## src/rtl/matrix_uart_host_pkg.sv

```systemverilog
`default_nettype none
// ============================================================================
// Module   : matrix_link_pkg
// Purpose  : Definitions shared by both ends of the UART matrix-multiply link.
//            It holds the sequencer state type, the legal range for the
//            matrix size N, the frame sync byte and the element index width.
//            It also provides a helper that turns N into the element count
//            N*N.
// Ports    : none (package)
// Revision : 1.0 - initial release
// ============================================================================
package matrix_link_pkg;

    localparam int unsigned MATRIX_SIZE_MIN_DEF = 3;
    localparam int unsigned MATRIX_SIZE_MAX_DEF = 10;
    localparam logic [7:0]  SYNC_BYTE_DEF       = 8'hA5;

    // Wide enough for an element index of the largest legal matrix (0..99).
    localparam int unsigned ELEM_IDX_W = $clog2(MATRIX_SIZE_MAX_DEF * MATRIX_SIZE_MAX_DEF);

    typedef enum logic [2:0] {
        ST_IDLE  = 3'd0,
        ST_SYNC  = 3'd1,
        ST_FETCH = 3'd2,
        ST_LOAD  = 3'd3,
        ST_SEND  = 3'd4,
        ST_RECV  = 3'd5,
        ST_DONE  = 3'd6
    } link_state_t;

    // N*N. The product is formed at 8 bits so that it cannot overflow for any
    // 4-bit N. The result is then cut to the index width. Only legal N
    // (at most 10) reaches this helper, so the cut loses nothing.
    function automatic logic [ELEM_IDX_W-1:0] elem_count(input logic [3:0] n);
        logic [7:0] w_sq;
        w_sq = {4'd0, n} * {4'd0, n};
        return w_sq[ELEM_IDX_W-1:0];
    endfunction

endpackage
`default_nettype wire

```

## src/rtl/matrix_uart_host_if.sv

```systemverilog
`default_nettype none
// ============================================================================
// Module   : matrix_uart_host_if
// Purpose  : Bundles the bus signals of the link host into one interface.
//            It covers three groups: operand-memory read, UART byte
//            transmit/receive, and result-memory write.
// Modports : master - the host sequencer
//            slave  - the environment (operand memory, UART pair, result sink)
// Signals  : op_rd_en/op_sel/op_addr -> op_rd_data (1-cycle read latency)
//            tx_data/tx_valid <- tx_ready (valid/ready byte handshake)
//            rx_data/rx_valid (1-cycle strobe)
//            res_we/res_addr/res_data
// Revision : 1.0 - initial release
// ============================================================================
interface matrix_uart_host_if #(
    parameter int unsigned DATA_WIDTH = 8
);
    import matrix_link_pkg::*;

    logic                  op_rd_en;
    logic                  op_sel;
    logic [ELEM_IDX_W-1:0] op_addr;
    logic [DATA_WIDTH-1:0] op_rd_data;

    logic [DATA_WIDTH-1:0] tx_data;
    logic                  tx_valid;
    logic                  tx_ready;

    logic [DATA_WIDTH-1:0] rx_data;
    logic                  rx_valid;

    logic                  res_we;
    logic [ELEM_IDX_W-1:0] res_addr;
    logic [DATA_WIDTH-1:0] res_data;

    modport master (
        output op_rd_en, op_sel, op_addr,
        input  op_rd_data,
        output tx_data, tx_valid,
        input  tx_ready,
        input  rx_data, rx_valid,
        output res_we, res_addr, res_data
    );

    modport slave (
        input  op_rd_en, op_sel, op_addr,
        output op_rd_data,
        input  tx_data, tx_valid,
        output tx_ready,
        output rx_data, rx_valid,
        input  res_we, res_addr, res_data
    );

endinterface
`default_nettype wire

```

## src/rtl/matrix_uart_host_timer.sv

```systemverilog
`default_nettype none
// ============================================================================
// Module   : link_timeout_timer
// Purpose  : Counts idle cycles. The counter saturates at TIMEOUT_CYCLES-1.
//            expire is high while the count sits at that value.
// Ports    : clk, rst_n (async, active-low)
//            clear  - forces the count to zero (has priority over enable)
//            enable - advances the count by one per cycle
//            expire - count == TIMEOUT_CYCLES-1
// Revision : 1.0 - initial release
// ============================================================================
module link_timeout_timer #(
    parameter int unsigned TIMEOUT_CYCLES = 1_000_000
) (
    input  logic clk,
    input  logic rst_n,
    input  logic clear,
    input  logic enable,
    output logic expire
);

    localparam int unsigned CNT_W  = (TIMEOUT_CYCLES > 1) ? $clog2(TIMEOUT_CYCLES) : 1;
    localparam logic [CNT_W-1:0] C_LAST = CNT_W'(TIMEOUT_CYCLES - 1);

    logic [CNT_W-1:0] r_count;

    always_ff @(posedge clk or negedge rst_n) begin
        if (!rst_n) begin
            r_count <= '0;
        end else if (clear) begin
            r_count <= '0;
        end else if (enable && (r_count != C_LAST)) begin
            r_count <= r_count + CNT_W'(1);
        end
    end

    assign expire = (r_count == C_LAST);

endmodule
`default_nettype wire

```

## src/rtl/matrix_uart_host.sv

```systemverilog
`default_nettype none
// ============================================================================
// Module   : matrix_uart_host
// Purpose  : Host-side sequencer for the UART matrix-multiply link.
//            It transmits the frame SYNC_BYTE, then A[0..N*N-1], then
//            B[0..N*N-1], with each matrix row-major. It then collects N*N
//            result bytes into the result memory. A watchdog limits the gap
//            between result bytes.
// Ports    : clk, rst_n (async, active-low)
//            start/abort/matrix_size     - transaction control
//            busy/done/err_size/err_timeout/rx_unexpected - status
//            bus (matrix_uart_host_if.master) - operand read, UART tx/rx,
//                                               result write
// Revision : 1.0 - initial release
// ============================================================================
module matrix_uart_host
    import matrix_link_pkg::*;
#(
    parameter int unsigned DATA_WIDTH      = 8,
    parameter int unsigned MATRIX_SIZE_MIN = MATRIX_SIZE_MIN_DEF,
    parameter int unsigned MATRIX_SIZE_MAX = MATRIX_SIZE_MAX_DEF,
    parameter logic [7:0]  SYNC_BYTE       = SYNC_BYTE_DEF,
    parameter int unsigned TIMEOUT_CYCLES  = 1_000_000
) (
    input  logic                clk,
    input  logic                rst_n,
    input  logic                start,
    input  logic                abort,
    input  logic [3:0]          matrix_size,
    output logic                busy,
    output logic                done,
    output logic                err_size,
    output logic                err_timeout,
    output logic                rx_unexpected,
    matrix_uart_host_if.master  bus
);

    link_state_t           r_state;
    logic [ELEM_IDX_W-1:0] r_idx;
    logic [ELEM_IDX_W-1:0] r_n_elems;
    logic [DATA_WIDTH-1:0] r_tx_data;
    logic                  r_tx_valid;
    logic                  r_op_rd_en;
    logic                  r_op_sel;
    logic [ELEM_IDX_W-1:0] r_op_addr;
    logic                  r_done;
    logic                  r_err_size;
    logic                  r_err_timeout;
    logic                  r_rx_unexp;

    logic w_tx_fire;
    logic w_last_idx;
    logic w_size_ok;
    logic w_rx_stray;
    logic w_timer_clear;
    logic w_timer_en;
    logic w_timer_expire;

    assign w_tx_fire  = r_tx_valid && bus.tx_ready;
    assign w_last_idx = (r_idx == (r_n_elems - ELEM_IDX_W'(1)));
    assign w_size_ok  = (32'(matrix_size) >= MATRIX_SIZE_MIN) &&
                        (32'(matrix_size) <= MATRIX_SIZE_MAX);
    // A received byte counts only in RECV. Anywhere else it is dropped and flagged.
    assign w_rx_stray = bus.rx_valid && (r_state != ST_RECV);

    // The timer counts only the silent cycles of RECV. It restarts on every
    // received byte and is held at zero in every other state.
    assign w_timer_clear = (r_state != ST_RECV) || bus.rx_valid || abort;
    assign w_timer_en    = (r_state == ST_RECV);

    link_timeout_timer #(
        .TIMEOUT_CYCLES (TIMEOUT_CYCLES)
    ) u_timer (
        .clk    (clk),
        .rst_n  (rst_n),
        .clear  (w_timer_clear),
        .enable (w_timer_en),
        .expire (w_timer_expire)
    );

    always_ff @(posedge clk or negedge rst_n) begin
        if (!rst_n) begin
            r_state       <= ST_IDLE;
            r_idx         <= '0;
            r_n_elems     <= '0;
            r_tx_data     <= '0;
            r_tx_valid    <= 1'b0;
            r_op_rd_en    <= 1'b0;
            r_op_sel      <= 1'b0;
            r_op_addr     <= '0;
            r_done        <= 1'b0;
            r_err_size    <= 1'b0;
            r_err_timeout <= 1'b0;
            r_rx_unexp    <= 1'b0;
        end else begin
            // Strobes are one cycle wide unless a state re-asserts them.
            r_done        <= 1'b0;
            r_err_size    <= 1'b0;
            r_err_timeout <= 1'b0;
            r_op_rd_en    <= 1'b0;

            if (abort) begin
                r_state    <= ST_IDLE;
                r_tx_valid <= 1'b0;
                r_idx      <= '0;
            end else begin
                case (r_state)
                    ST_IDLE: begin
                        if (start) begin
                            if (w_size_ok) begin
                                r_n_elems  <= elem_count(matrix_size);
                                r_idx      <= '0;
                                r_op_sel   <= 1'b0;
                                r_op_addr  <= '0;
                                r_rx_unexp <= 1'b0;
                                r_tx_data  <= DATA_WIDTH'(SYNC_BYTE);
                                r_tx_valid <= 1'b1;
                                r_state    <= ST_SYNC;
                            end else begin
                                r_err_size <= 1'b1;
                            end
                        end
                    end

                    ST_SYNC: begin
                        if (w_tx_fire) begin
                            r_tx_valid <= 1'b0;
                            r_op_sel   <= 1'b0;
                            r_idx      <= '0;
                            r_op_addr  <= '0;
                            r_op_rd_en <= 1'b1;
                            r_state    <= ST_FETCH;
                        end
                    end

                    // The read strobe is already on the bus for this cycle,
                    // so the data arrives while the FSM is in LOAD.
                    ST_FETCH: begin
                        r_state <= ST_LOAD;
                    end

                    ST_LOAD: begin
                        r_tx_data  <= bus.op_rd_data;
                        r_tx_valid <= 1'b1;
                        r_state    <= ST_SEND;
                    end

                    ST_SEND: begin
                        if (w_tx_fire) begin
                            r_tx_valid <= 1'b0;
                            if (!w_last_idx) begin
                                r_idx      <= r_idx + ELEM_IDX_W'(1);
                                r_op_addr  <= r_idx + ELEM_IDX_W'(1);
                                r_op_rd_en <= 1'b1;
                                r_state    <= ST_FETCH;
                            end else if (!r_op_sel) begin
                                r_op_sel   <= 1'b1;
                                r_idx      <= '0;
                                r_op_addr  <= '0;
                                r_op_rd_en <= 1'b1;
                                r_state    <= ST_FETCH;
                            end else begin
                                r_idx   <= '0;
                                r_state <= ST_RECV;
                            end
                        end
                    end

                    ST_RECV: begin
                        if (bus.rx_valid) begin
                            if (w_last_idx) begin
                                r_done  <= 1'b1;
                                r_idx   <= '0;
                                r_state <= ST_DONE;
                            end else begin
                                r_idx <= r_idx + ELEM_IDX_W'(1);
                            end
                        end else if (w_timer_expire) begin
                            r_err_timeout <= 1'b1;
                            r_idx         <= '0;
                            r_state       <= ST_IDLE;
                        end
                    end

                    ST_DONE: begin
                        r_state <= ST_IDLE;
                    end

                    default: begin
                        r_state <= ST_IDLE;
                    end
                endcase
            end

            // This assignment comes last on purpose. A stray byte that lands
            // on the same cycle as an accepted start still leaves the flag set.
            if (w_rx_stray) begin
                r_rx_unexp <= 1'b1;
            end
        end
    end

    // The result write is aligned with the receive strobe. The address is
    // the element count so far.
    assign bus.res_we   = (r_state == ST_RECV) && bus.rx_valid && !abort;
    assign bus.res_addr = r_idx;
    assign bus.res_data = bus.rx_data;

    assign bus.tx_data  = r_tx_data;
    assign bus.tx_valid = r_tx_valid;
    assign bus.op_rd_en = r_op_rd_en;
    assign bus.op_sel   = r_op_sel;
    assign bus.op_addr  = r_op_addr;

    assign busy          = (r_state != ST_IDLE);
    assign done          = r_done;
    assign err_size      = r_err_size;
    assign err_timeout   = r_err_timeout;
    assign rx_unexpected = r_rx_unexp;

endmodule
`default_nettype wire

```

## src/flat_wrapper.sv

```systemverilog
// flat-port wrapper written by rule: the top's interface ports become plain ports
module matrix_uart_host_flat import matrix_link_pkg::*;
#(
    parameter int unsigned DATA_WIDTH      = 8,
    parameter int unsigned MATRIX_SIZE_MIN = MATRIX_SIZE_MIN_DEF,
    parameter int unsigned MATRIX_SIZE_MAX = MATRIX_SIZE_MAX_DEF,
    parameter logic [7:0]  SYNC_BYTE       = SYNC_BYTE_DEF,
    parameter int unsigned TIMEOUT_CYCLES  = 1_000_000
)
  (clk, rst_n, start, abort, matrix_size, busy, done, err_size, err_timeout, rx_unexpected, bus_op_rd_en, bus_op_sel, bus_op_addr, bus_op_rd_data, bus_tx_data, bus_tx_valid, bus_tx_ready, bus_rx_data, bus_rx_valid, bus_res_we, bus_res_addr, bus_res_data);
  matrix_uart_host_if #(.DATA_WIDTH(DATA_WIDTH)) bus_i ();
  input  logic clk;
  input  logic rst_n;
  input  logic start;
  input  logic abort;
  input  logic [3:0] matrix_size;
  output logic busy;
  output logic done;
  output logic err_size;
  output logic err_timeout;
  output logic rx_unexpected;
  output wire logic [$bits(bus_i.op_rd_en)-1:0] bus_op_rd_en;
  output wire logic [$bits(bus_i.op_sel)-1:0] bus_op_sel;
  output wire logic [$bits(bus_i.op_addr)-1:0] bus_op_addr;
  input wire logic [$bits(bus_i.op_rd_data)-1:0] bus_op_rd_data;
  output wire logic [$bits(bus_i.tx_data)-1:0] bus_tx_data;
  output wire logic [$bits(bus_i.tx_valid)-1:0] bus_tx_valid;
  input wire logic [$bits(bus_i.tx_ready)-1:0] bus_tx_ready;
  input wire logic [$bits(bus_i.rx_data)-1:0] bus_rx_data;
  input wire logic [$bits(bus_i.rx_valid)-1:0] bus_rx_valid;
  output wire logic [$bits(bus_i.res_we)-1:0] bus_res_we;
  output wire logic [$bits(bus_i.res_addr)-1:0] bus_res_addr;
  output wire logic [$bits(bus_i.res_data)-1:0] bus_res_data;
  assign bus_op_rd_en = bus_i.op_rd_en;
  assign bus_op_sel = bus_i.op_sel;
  assign bus_op_addr = bus_i.op_addr;
  assign bus_i.op_rd_data = bus_op_rd_data;
  assign bus_tx_data = bus_i.tx_data;
  assign bus_tx_valid = bus_i.tx_valid;
  assign bus_i.tx_ready = bus_tx_ready;
  assign bus_i.rx_data = bus_rx_data;
  assign bus_i.rx_valid = bus_rx_valid;
  assign bus_res_we = bus_i.res_we;
  assign bus_res_addr = bus_i.res_addr;
  assign bus_res_data = bus_i.res_data;
  matrix_uart_host #(.DATA_WIDTH(DATA_WIDTH), .MATRIX_SIZE_MIN(MATRIX_SIZE_MIN), .MATRIX_SIZE_MAX(MATRIX_SIZE_MAX), .SYNC_BYTE(SYNC_BYTE), .TIMEOUT_CYCLES(TIMEOUT_CYCLES)) u_core (.clk(clk), .rst_n(rst_n), .start(start), .abort(abort), .matrix_size(matrix_size), .busy(busy), .done(done), .err_size(err_size), .err_timeout(err_timeout), .rx_unexpected(rx_unexpected), .bus(bus_i));
endmodule
```

## config.mk

```make
export PLATFORM = asap7
export DESIGN_NAME = matrix_uart_host_flat
export DESIGN_NICKNAME = d
export VERILOG_FILES = /design/src/rtl/matrix_uart_host_pkg.sv /design/src/rtl/matrix_uart_host_if.sv /design/src/rtl/matrix_uart_host_timer.sv /design/src/rtl/matrix_uart_host.sv /design/src/flat_wrapper.sv
export SDC_FILE = /design/constraint.sdc
export NUM_CORES = 1
export LEC_CHECK = 0
export BUFFER_PORTS_ARGS = -buffer_cell BUFx4_ASAP7_75t_R
export CORE_UTILIZATION = 50
export CORNER = BC
export DETAILED_ROUTE_END_ITERATION = 8
export GPL_ROUTABILITY_DRIVEN = 0
export PLACE_DENSITY = 0.76
export RECOVER_POWER = 50
export SLEW_MARGIN = 10
export SYNTH_ARGS = -nofsm -noshare
export SYNTH_HDL_FRONTEND = slang
export SYNTH_SLANG_ARGS = --single-unit
export TNS_END_PERCENT = 10
```

## constraint.sdc

```tcl
# times in ps, capacitances in fF
create_clock -name clk -period 240 [get_ports clk]
set_input_delay 24 -clock clk [delete_from_list [all_inputs] [get_ports clk]]
set_output_delay 24 -clock clk [all_outputs]
set_load 5 [all_outputs]
```

==> results of run 1 <==
power by group through the flow:
stage               clock [mW]  combinational, mW  sequential (mW)
finish                   0.277              0.457            0.334
global route             0.291              0.474            0.337
CTS                      0.278              0.451            0.334
detailed placement           0              0.446            0.342
global placement             0              0.440            0.341
floorplan                    0              0.371            0.325
worst max-delay path: stages (launching register included):
cell	delay [ps]
DFFASRHQNx1	59
AND4x1	31
XNOR2x2	23
OA211x2	23
NOR3x1	32
OR5x1	42
NAND3x1	14
layer usage:
layer / vias to the layer above / share of wire, % / global-route usage [%]
M7: - / 0 / 0
M6: 0 / 0 / 0.04552
M5: 2 / 4.5 / 3.603
M4: 52 / 12 / 2.646
M3: 245 / 47 / 16.47
M2: 2049 / 36 / 19.99
M1: 1418 / - / -
registers in the layout (all words and copies together), names as in the netlist, 3 cells and up:
name                    flops
u_core.r_n_elems            6
u_core.bus.res_addr         7
u_core.u_timer.r_count     20
u_core.bus.tx_data          8
u_core.bus.op_addr          7
u_core.r_state              3
logic make-up (layout without fill, tap and decap cells):
group           Yosys count  in the layout
flops                    58             58
other cells               1             58
compound gates           72             72
simple gates            123            123
xor+xnor                 19             19
buf+inv                  79            157
worst max path at each step:
stage | start | endpoint | depth (start not counted)
after floorplan | u_core.u_timer.r_count[3] | u_core.u_timer.r_count[19] | 7
after global routing | u_core.r_n_elems[3] | u_core.bus.res_addr[1] | 6
after global placement | u_core.r_n_elems[2] | u_core.bus.res_addr[1] | 6
after detailed placement | u_core.r_n_elems[2] | u_core.bus.res_addr[1] | 6
final | u_core.r_n_elems[3] | u_core.bus.res_addr[1] | 6
after CTS | u_core.r_n_elems[2] | u_core.bus.res_addr[1] | 6
layout make-up:
cell class / count / area share (%)
flip-flops and latches: 58 / 35.54
repair buffers: 88 / 13.27
clock inverters: 3 / 0.3771
clock buffers: 13 / 2.215
inverters: 53 / 3.747
multi-input cells: 214 / 37.36
well taps: 72 / 3.394
tie cells: 58 / 4.101
per-stage QoR:
stage,setup slack [ps],TNS [ps]
final,0.8919,0
after global routing,-5.252,-18.77
after CTS,2.372,0
after detailed placement,4.741,0
after global placement,9.931,0
after floorplan,-14.53,-32.08
cells in the final DEF (no fill, tap or decap), types with 2 or more instances in the layout:
cell type / instances
OA211x2: 6
AO32x1: 13
OR3x1: 19
AOI22x1: 7
OR5x1: 7
AND4x1: 8
NOR3x1: 2
NAND2x1: 16
NAND3x1: 2
OA21x2: 8
AO21x1: 13
OAI21x1: 13
DFFASRHQNx1: 58
AND3x1: 26
XOR2x2: 11
AND2x2: 10
NOR2x1: 8
INVx1: 53
AND5x1: 3
BUFx3: 29
OR4x1: 13
BUFx4: 47
XNOR2x2: 7
OR2x2: 7
AOI21x1: 7
OAI22x1: 2
INVx3: 2
TIEHIx1: 58
BUFx2: 22
BUFx12: 2
repair_timing:
item                                   in CTS  in global routing
pin swaps                                   0                  0
endpoints found under the hold margin      41                  0
cloned                                      0                  0
setup endpoints to repair                   1                 10
setup buffers                               1                  1
hold buffers                               11                  0
cell usage after synthesis (2+ instances only):
master / n / area, µm²
NOR3x1: 2 / 0.3208
OAI21x1: 13 / 1.516
NAND3x1: 2 / 0.3208
AOI21x1: 7 / 0.8165
INVx1: 53 / 2.318
DFFASRHQNx1: 58 / 21.99
AND2x2: 10 / 0.8748
OA211x2: 6 / 0.6998
AND5x1: 3 / 0.3499
XOR2x2: 11 / 1.764
OAI22x1: 2 / 0.2916
OR3x1: 19 / 1.662
AO21x1: 13 / 1.137
NAND2x1: 16 / 1.400
NOR2x1: 8 / 0.6998
OA21x2: 8 / 0.8165
OR2x2: 7 / 0.6124
OR5x1: 7 / 0.8165
AND3x1: 26 / 2.274
XNOR2x2: 7 / 1.123
BUFx2: 25 / 1.823
OR4x1: 13 / 1.327
AO32x1: 13 / 1.516
AND4x1: 8 / 0.8165
AOI22x1: 7 / 1.021
==> impl_metrics.json, run 1 <==
{
  "nNetsFinal": 508,
  "final_cells": 559,
  "grt_usage_pct": 8.640,
  "wl_m2_um": 347,
  "p_switching_mw": 0.4224,
  "hold_start": "abort",
  "overflow": 0,
  "cts_tree": "built",
  "fmax_mhz": 4182,
  "whs_endpoint": "u_core.bus.tx_valid",
  "pwr-share-clk_pct": 26.0,
  "cap_violations": 0,
  "grt_pass1_vias": 3461,
  "tightest_slew_ps": 199.2,
  "finalCritPeriodShare_pct": 99.63,
  "ys_seq_elements": 58,
  "async_flop_share_pct": 100.0,
  "critPathKind": "reg -> reg",
  "initial_core_util_pct": 51.40,
  "fin_total_pwr_mw": 1.068,
  "p_comb_share_pct": 42.8,
  "diodes": 0,
  "power.leakage_nw": 33.59,
  "finalHoldViolCount": 0,
  "post-dp-hpwl_um": 718.3,
  "clock_latency_ps": 46,
  "die_height_um": 11.94,
  "crit_arrival_ps": 272,
  "min_period_ps": 239.1,
  "ctsResizeCount": 0,
  "crit_fanout": 13,
  "drt_iter0_drc": 73,
  "hold_path_class": "in -> reg",
  "seq_area_um2": 21.99,
  "multi_input_area_um2": 23.11,
  "fin_util_pct": 64.41,
  "cts.path.max_buffers": 2,
  "synth-seq-area-share_pct": 44.54,
  "synth_fa_ha_area_share_pct": 0,
  "synth_cells": 352,
  "root_buffer": "BUFx2",
  "stdcell_area_um2": 61.86,
  "synth_compound_area_share_pct": 16.86,
  "drc": 0,
  "grt_start_max_net_pins": 59,
  "sequentialPowerShare_pct": 31.2,
  "numCtsBuffers": 9,
  "synthesis.area_um2": 49.37,
  "worstHoldPathCells": 4,
  "fin_skew_ps": 4.348,
  "die_x_um": 11.94,
  "vias_per_cell": 6.737,
  "r2r_slack_ps": 0.9,
  "dr_wl_m3_um": 458,
  "port_buffers": 48,
  "coreArea_um2": 96.05,
  "powerDensity_nw_per_um2": 17260,
  "avgSynthCellArea_um2": 0.1403,
  "rsz0062_at_grt": "true",
  "slew_headroom_pct": 37.76,
  "dr_wl_m4_um": 116,
  "grt_pass1_wl_mm": 1.572,
  "area_growth_pct": 25.31,
  "clock_sinks": 58,
  "place_area_um2": 59.31,
  "ant_nets": 0,
  "io_pins": 65,
  "irDropWorstVdd_uv": 4899,
  "internal_power_mw": 0.6452,
  "totalWireLength_um": 965,
  "die_area_um2": 142.5,
  "routedWlPerCell_um": 1.726,
  "p_sw_share_pct": 39.57,
  "maxSlewViolCount": 0,
  "r2r_start": "u_core.r_n_elems[3]",
  "r2r_end": "u_core.bus.res_addr[1]",
  "ff2ff_path_depth": 6,
  "first_pass_iters": 4,
  "end_kind": "flip-flop",
  "clkTransAtPathRegs_ps": 22,
  "synth_cell_types": 33,
  "ys_warn_count": 1,
  "synthSimpleGateAreaFrac_pct": 23.74,
  "yosys_most_used_dff": "DFFASRHQNx1",
  "via_count": 3766,
  "synth_xor_area_share_pct": 6.202,
  "critPathRequiredTime_ps": 273,
  "htree_levels": 3,
  "drive_above_1_share_pct": 32.03,
  "nFillCells": 544,
  "holdWs_ps": 2.750,
  "start_kind": "flip-flop",
  "finalSetupViolCount": 0,
  "placed_cells": 530,
  "synth_comb_area_leader": "simple AND/OR/NAND/NOR gates",
  "fp-row-count": 36,
  "status": "finished, final reports clean"
}
No activity file was read; power rests on OpenSTA's default activity.
==> inputs of run 2 (changes only) <==
CORE_UTILIZATION = 52   (was 50)
PLACE_DENSITY = 0.79   (was 0.76)
==> run 2 against run 1 <==
Against the previous run: final area shrank 0.64%; sequential share of layout area is 0.23 points higher; critical path depth did not move; power down 2.3%; wire length is 4.7% lower; worst hold slack got worse by 1.1 ps; core utilization rose by 2.9 points; critical endpoint is now u_core.r_state[2]; largest power group unchanged.
==> impl_metrics.json, run 2 (synthesized netlist as in run 1, its figures left out) <==
{
  "ff2ff_path_depth": 6,
  "power.leakage_nw": 33.18,
  "end_kind": "flip-flop",
  "grt_usage_pct": 8.598,
  "pwr-share-clk_pct": 24.6,
  "cts.path.max_buffers": 2,
  "fp-row-count": 35,
  "port_buffers": 48,
  "final_cells": 552,
  "post_cts.repair.setup_buffers": 0,
  "root_buffer": "BUFx2",
  "r2r_end": "u_core.r_state[2]",
  "die_area_um2": 137.9,
  "p_sw_share_pct": 39.72,
  "numCtsBuffers": 9,
  "finalSetupViolCount": 0,
  "whs_endpoint": "u_core.r_n_elems[2]",
  "tightest_slew_ps": 194.5,
  "area_growth_pct": 24.51,
  "cap_violations": 0,
  "sequentialPowerShare_pct": 32.1,
  "finalCritPeriodShare_pct": 98.90,
  "die_x_um": 11.74,
  "clock_sinks": 58,
  "start_kind": "flip-flop",
  "coreArea_um2": 91.34,
  "hold_path_class": "in -> reg",
  "status": "finished, final reports clean",
  "grt_pass1_vias": 3504,
  "hold_start": "matrix_size[0]",
  "initial_core_util_pct": 54.05,
  "fin_ws_ps": 2.647,
  "ant_nets": 0,
  "multi_input_area_um2": 23.24,
  "htree_levels": 3,
  "grt_start_max_net_pins": 59,
  "crit_fanout": 7,
  "irDropWorstVdd_uv": 5297,
  "clkTransAtPathRegs_ps": 20,
  "diodes": 0,
  "fmax_mhz": 4213,
  "fin_total_pwr_mw": 1.043,
  "first_pass_iters": 3,
  "internal_power_mw": 0.6290,
  "layout_common_cells": "DFFASRHQNx1 (58), TIEHIx1 (58), INVx1 (53), BUFx4 (47)",
  "crit_arrival_ps": 277,
  "worstHoldPathCells": 3,
  "finalHoldViolCount": 0,
  "p_switching_mw": 0.4144,
  "grt_pass1_wl_mm": 1.564,
  "cts_tree": "built",
  "post-dp-hpwl_um": 707.3,
  "io_pins": 65,
  "overflow": 0,
  "post-place-ws_ps": 6.411,
  "drc": 0,
  "vias_per_cell": 6.638,
  "nNetsFinal": 504,
  "p_comb_share_pct": 43.2,
  "powerDensity_nw_per_um2": 16980,
  "rsz0062_at_grt": "true",
  "fin_util_pct": 67.29,
  "top_register": "u_core.u_timer.r_count",
  "die_height_um": 11.74,
  "routedWlPerCell_um": 1.667,
  "nFillCells": 482,
  "placed_cells": 527,
  "stdcell_area_um2": 61.47,
  "final.setup.tns_ps": 0,
  "r2r_slack_ps": 3,
  "r2r_start": "u_core.r_n_elems[2]",
  "totalWireLength_um": 920,
  "fin_skew_ps": 3.522,
  "critPathKind": "reg -> reg",
  "clock_latency_ps": 44,
  "holdWs_ps": 1.646,
  "slew_headroom_pct": 39.22,
  "seq_area_um2": 21.99,
  "place_area_um2": 59.17,
  "critPathRequiredTime_ps": 280,
  "via_count": 3664,
  "min_period_ps": 237.4,
  "maxSlewViolCount": 0,
  "drive_above_1_share_pct": 31.54,
  "drt_iter0_drc": 87,
  "largest_reg_flops": 20
}
-- run 2: changes by cell type in the layout (fill, tap and decap cells not counted) --
cell	delta
BUFx3	-3
INVx3	-2
BUFx12	-1
BUFx8	+1
NOR3x1	-1
NOR3x2	+1
-- run 2: timing repair --
| item | in CTS | in global routing |
|---|---|---|
| gates resized for setup | 0 | 1 |
| endpoints found under the hold margin | 29 | 1 |
| hold buffers | 9 | 1 |
| setup endpoints to repair | 0 | 7 |
-- run 2: critical path, stage by stage (launching register included) --
cell and delay (ps):
DFFASRHQNx1 61, AND4x1 31, XNOR2x2 26, OA211x2 28, OR3x1 36, AO221x1 28
AO32x1 23
-- run 2: routing by layer --
metal / vias to the layer above / wire length (µm) / global-route usage (%)
M7: - / 0 / 0
M5: 0 / 32 / 2.965
M2: 1978 / 334 / 19.83
M4: 45 / 98 / 2.134
M6: 0 / 0 / 0
M3: 232 / 455 / 17.26
M1: 1409 / - / -
-- run 2: worst max-delay path by stage --
| stage | from | end | slack (ps) |
|---|---|---|---|
| 3_3_place_gp | u_core.r_n_elems[2] | u_core.bus.res_addr[1] | 11 |
| 6_report | u_core.r_n_elems[2] | u_core.r_state[2] | 3 |
| 4_1_cts | u_core.r_n_elems[2] | u_core.bus.res_addr[1] | 3 |
| 5_1_grt | u_core.r_n_elems[2] | u_core.bus.op_addr[1] | -4 |
| 3_5_place_dp | u_core.r_n_elems[2] | u_core.bus.res_addr[1] | 6 |
| 2_1_floorplan | u_core.u_timer.r_count[3] | u_core.u_timer.r_count[19] | -15 |
-- run 2: power by group through the flow --
stage,clock [mW],combinational (mW),sequential [mW]
after global placement,0,0.432,0.341
after floorplan,0,0.371,0.325
after detailed placement,0,0.437,0.342
after CTS,0.259,0.442,0.335
after global routing,0.272,0.469,0.339
final,0.257,0.451,0.335
-- run 2: layout make-up --
| type | instances | area share [%] |
|---|---|---|
| Multi-Input combinational cell | 214 | 37.81 |
| Sequential cell | 58 | 35.77 |
| Timing Repair Buffer | 84 | 12.81 |
| Tie cell | 58 | 4.127 |
| Inverter | 53 | 3.771 |
| Tap cell | 70 | 3.321 |
| Clock buffer | 14 | 2.253 |
| Clock inverter | 1 | 0.1423 |
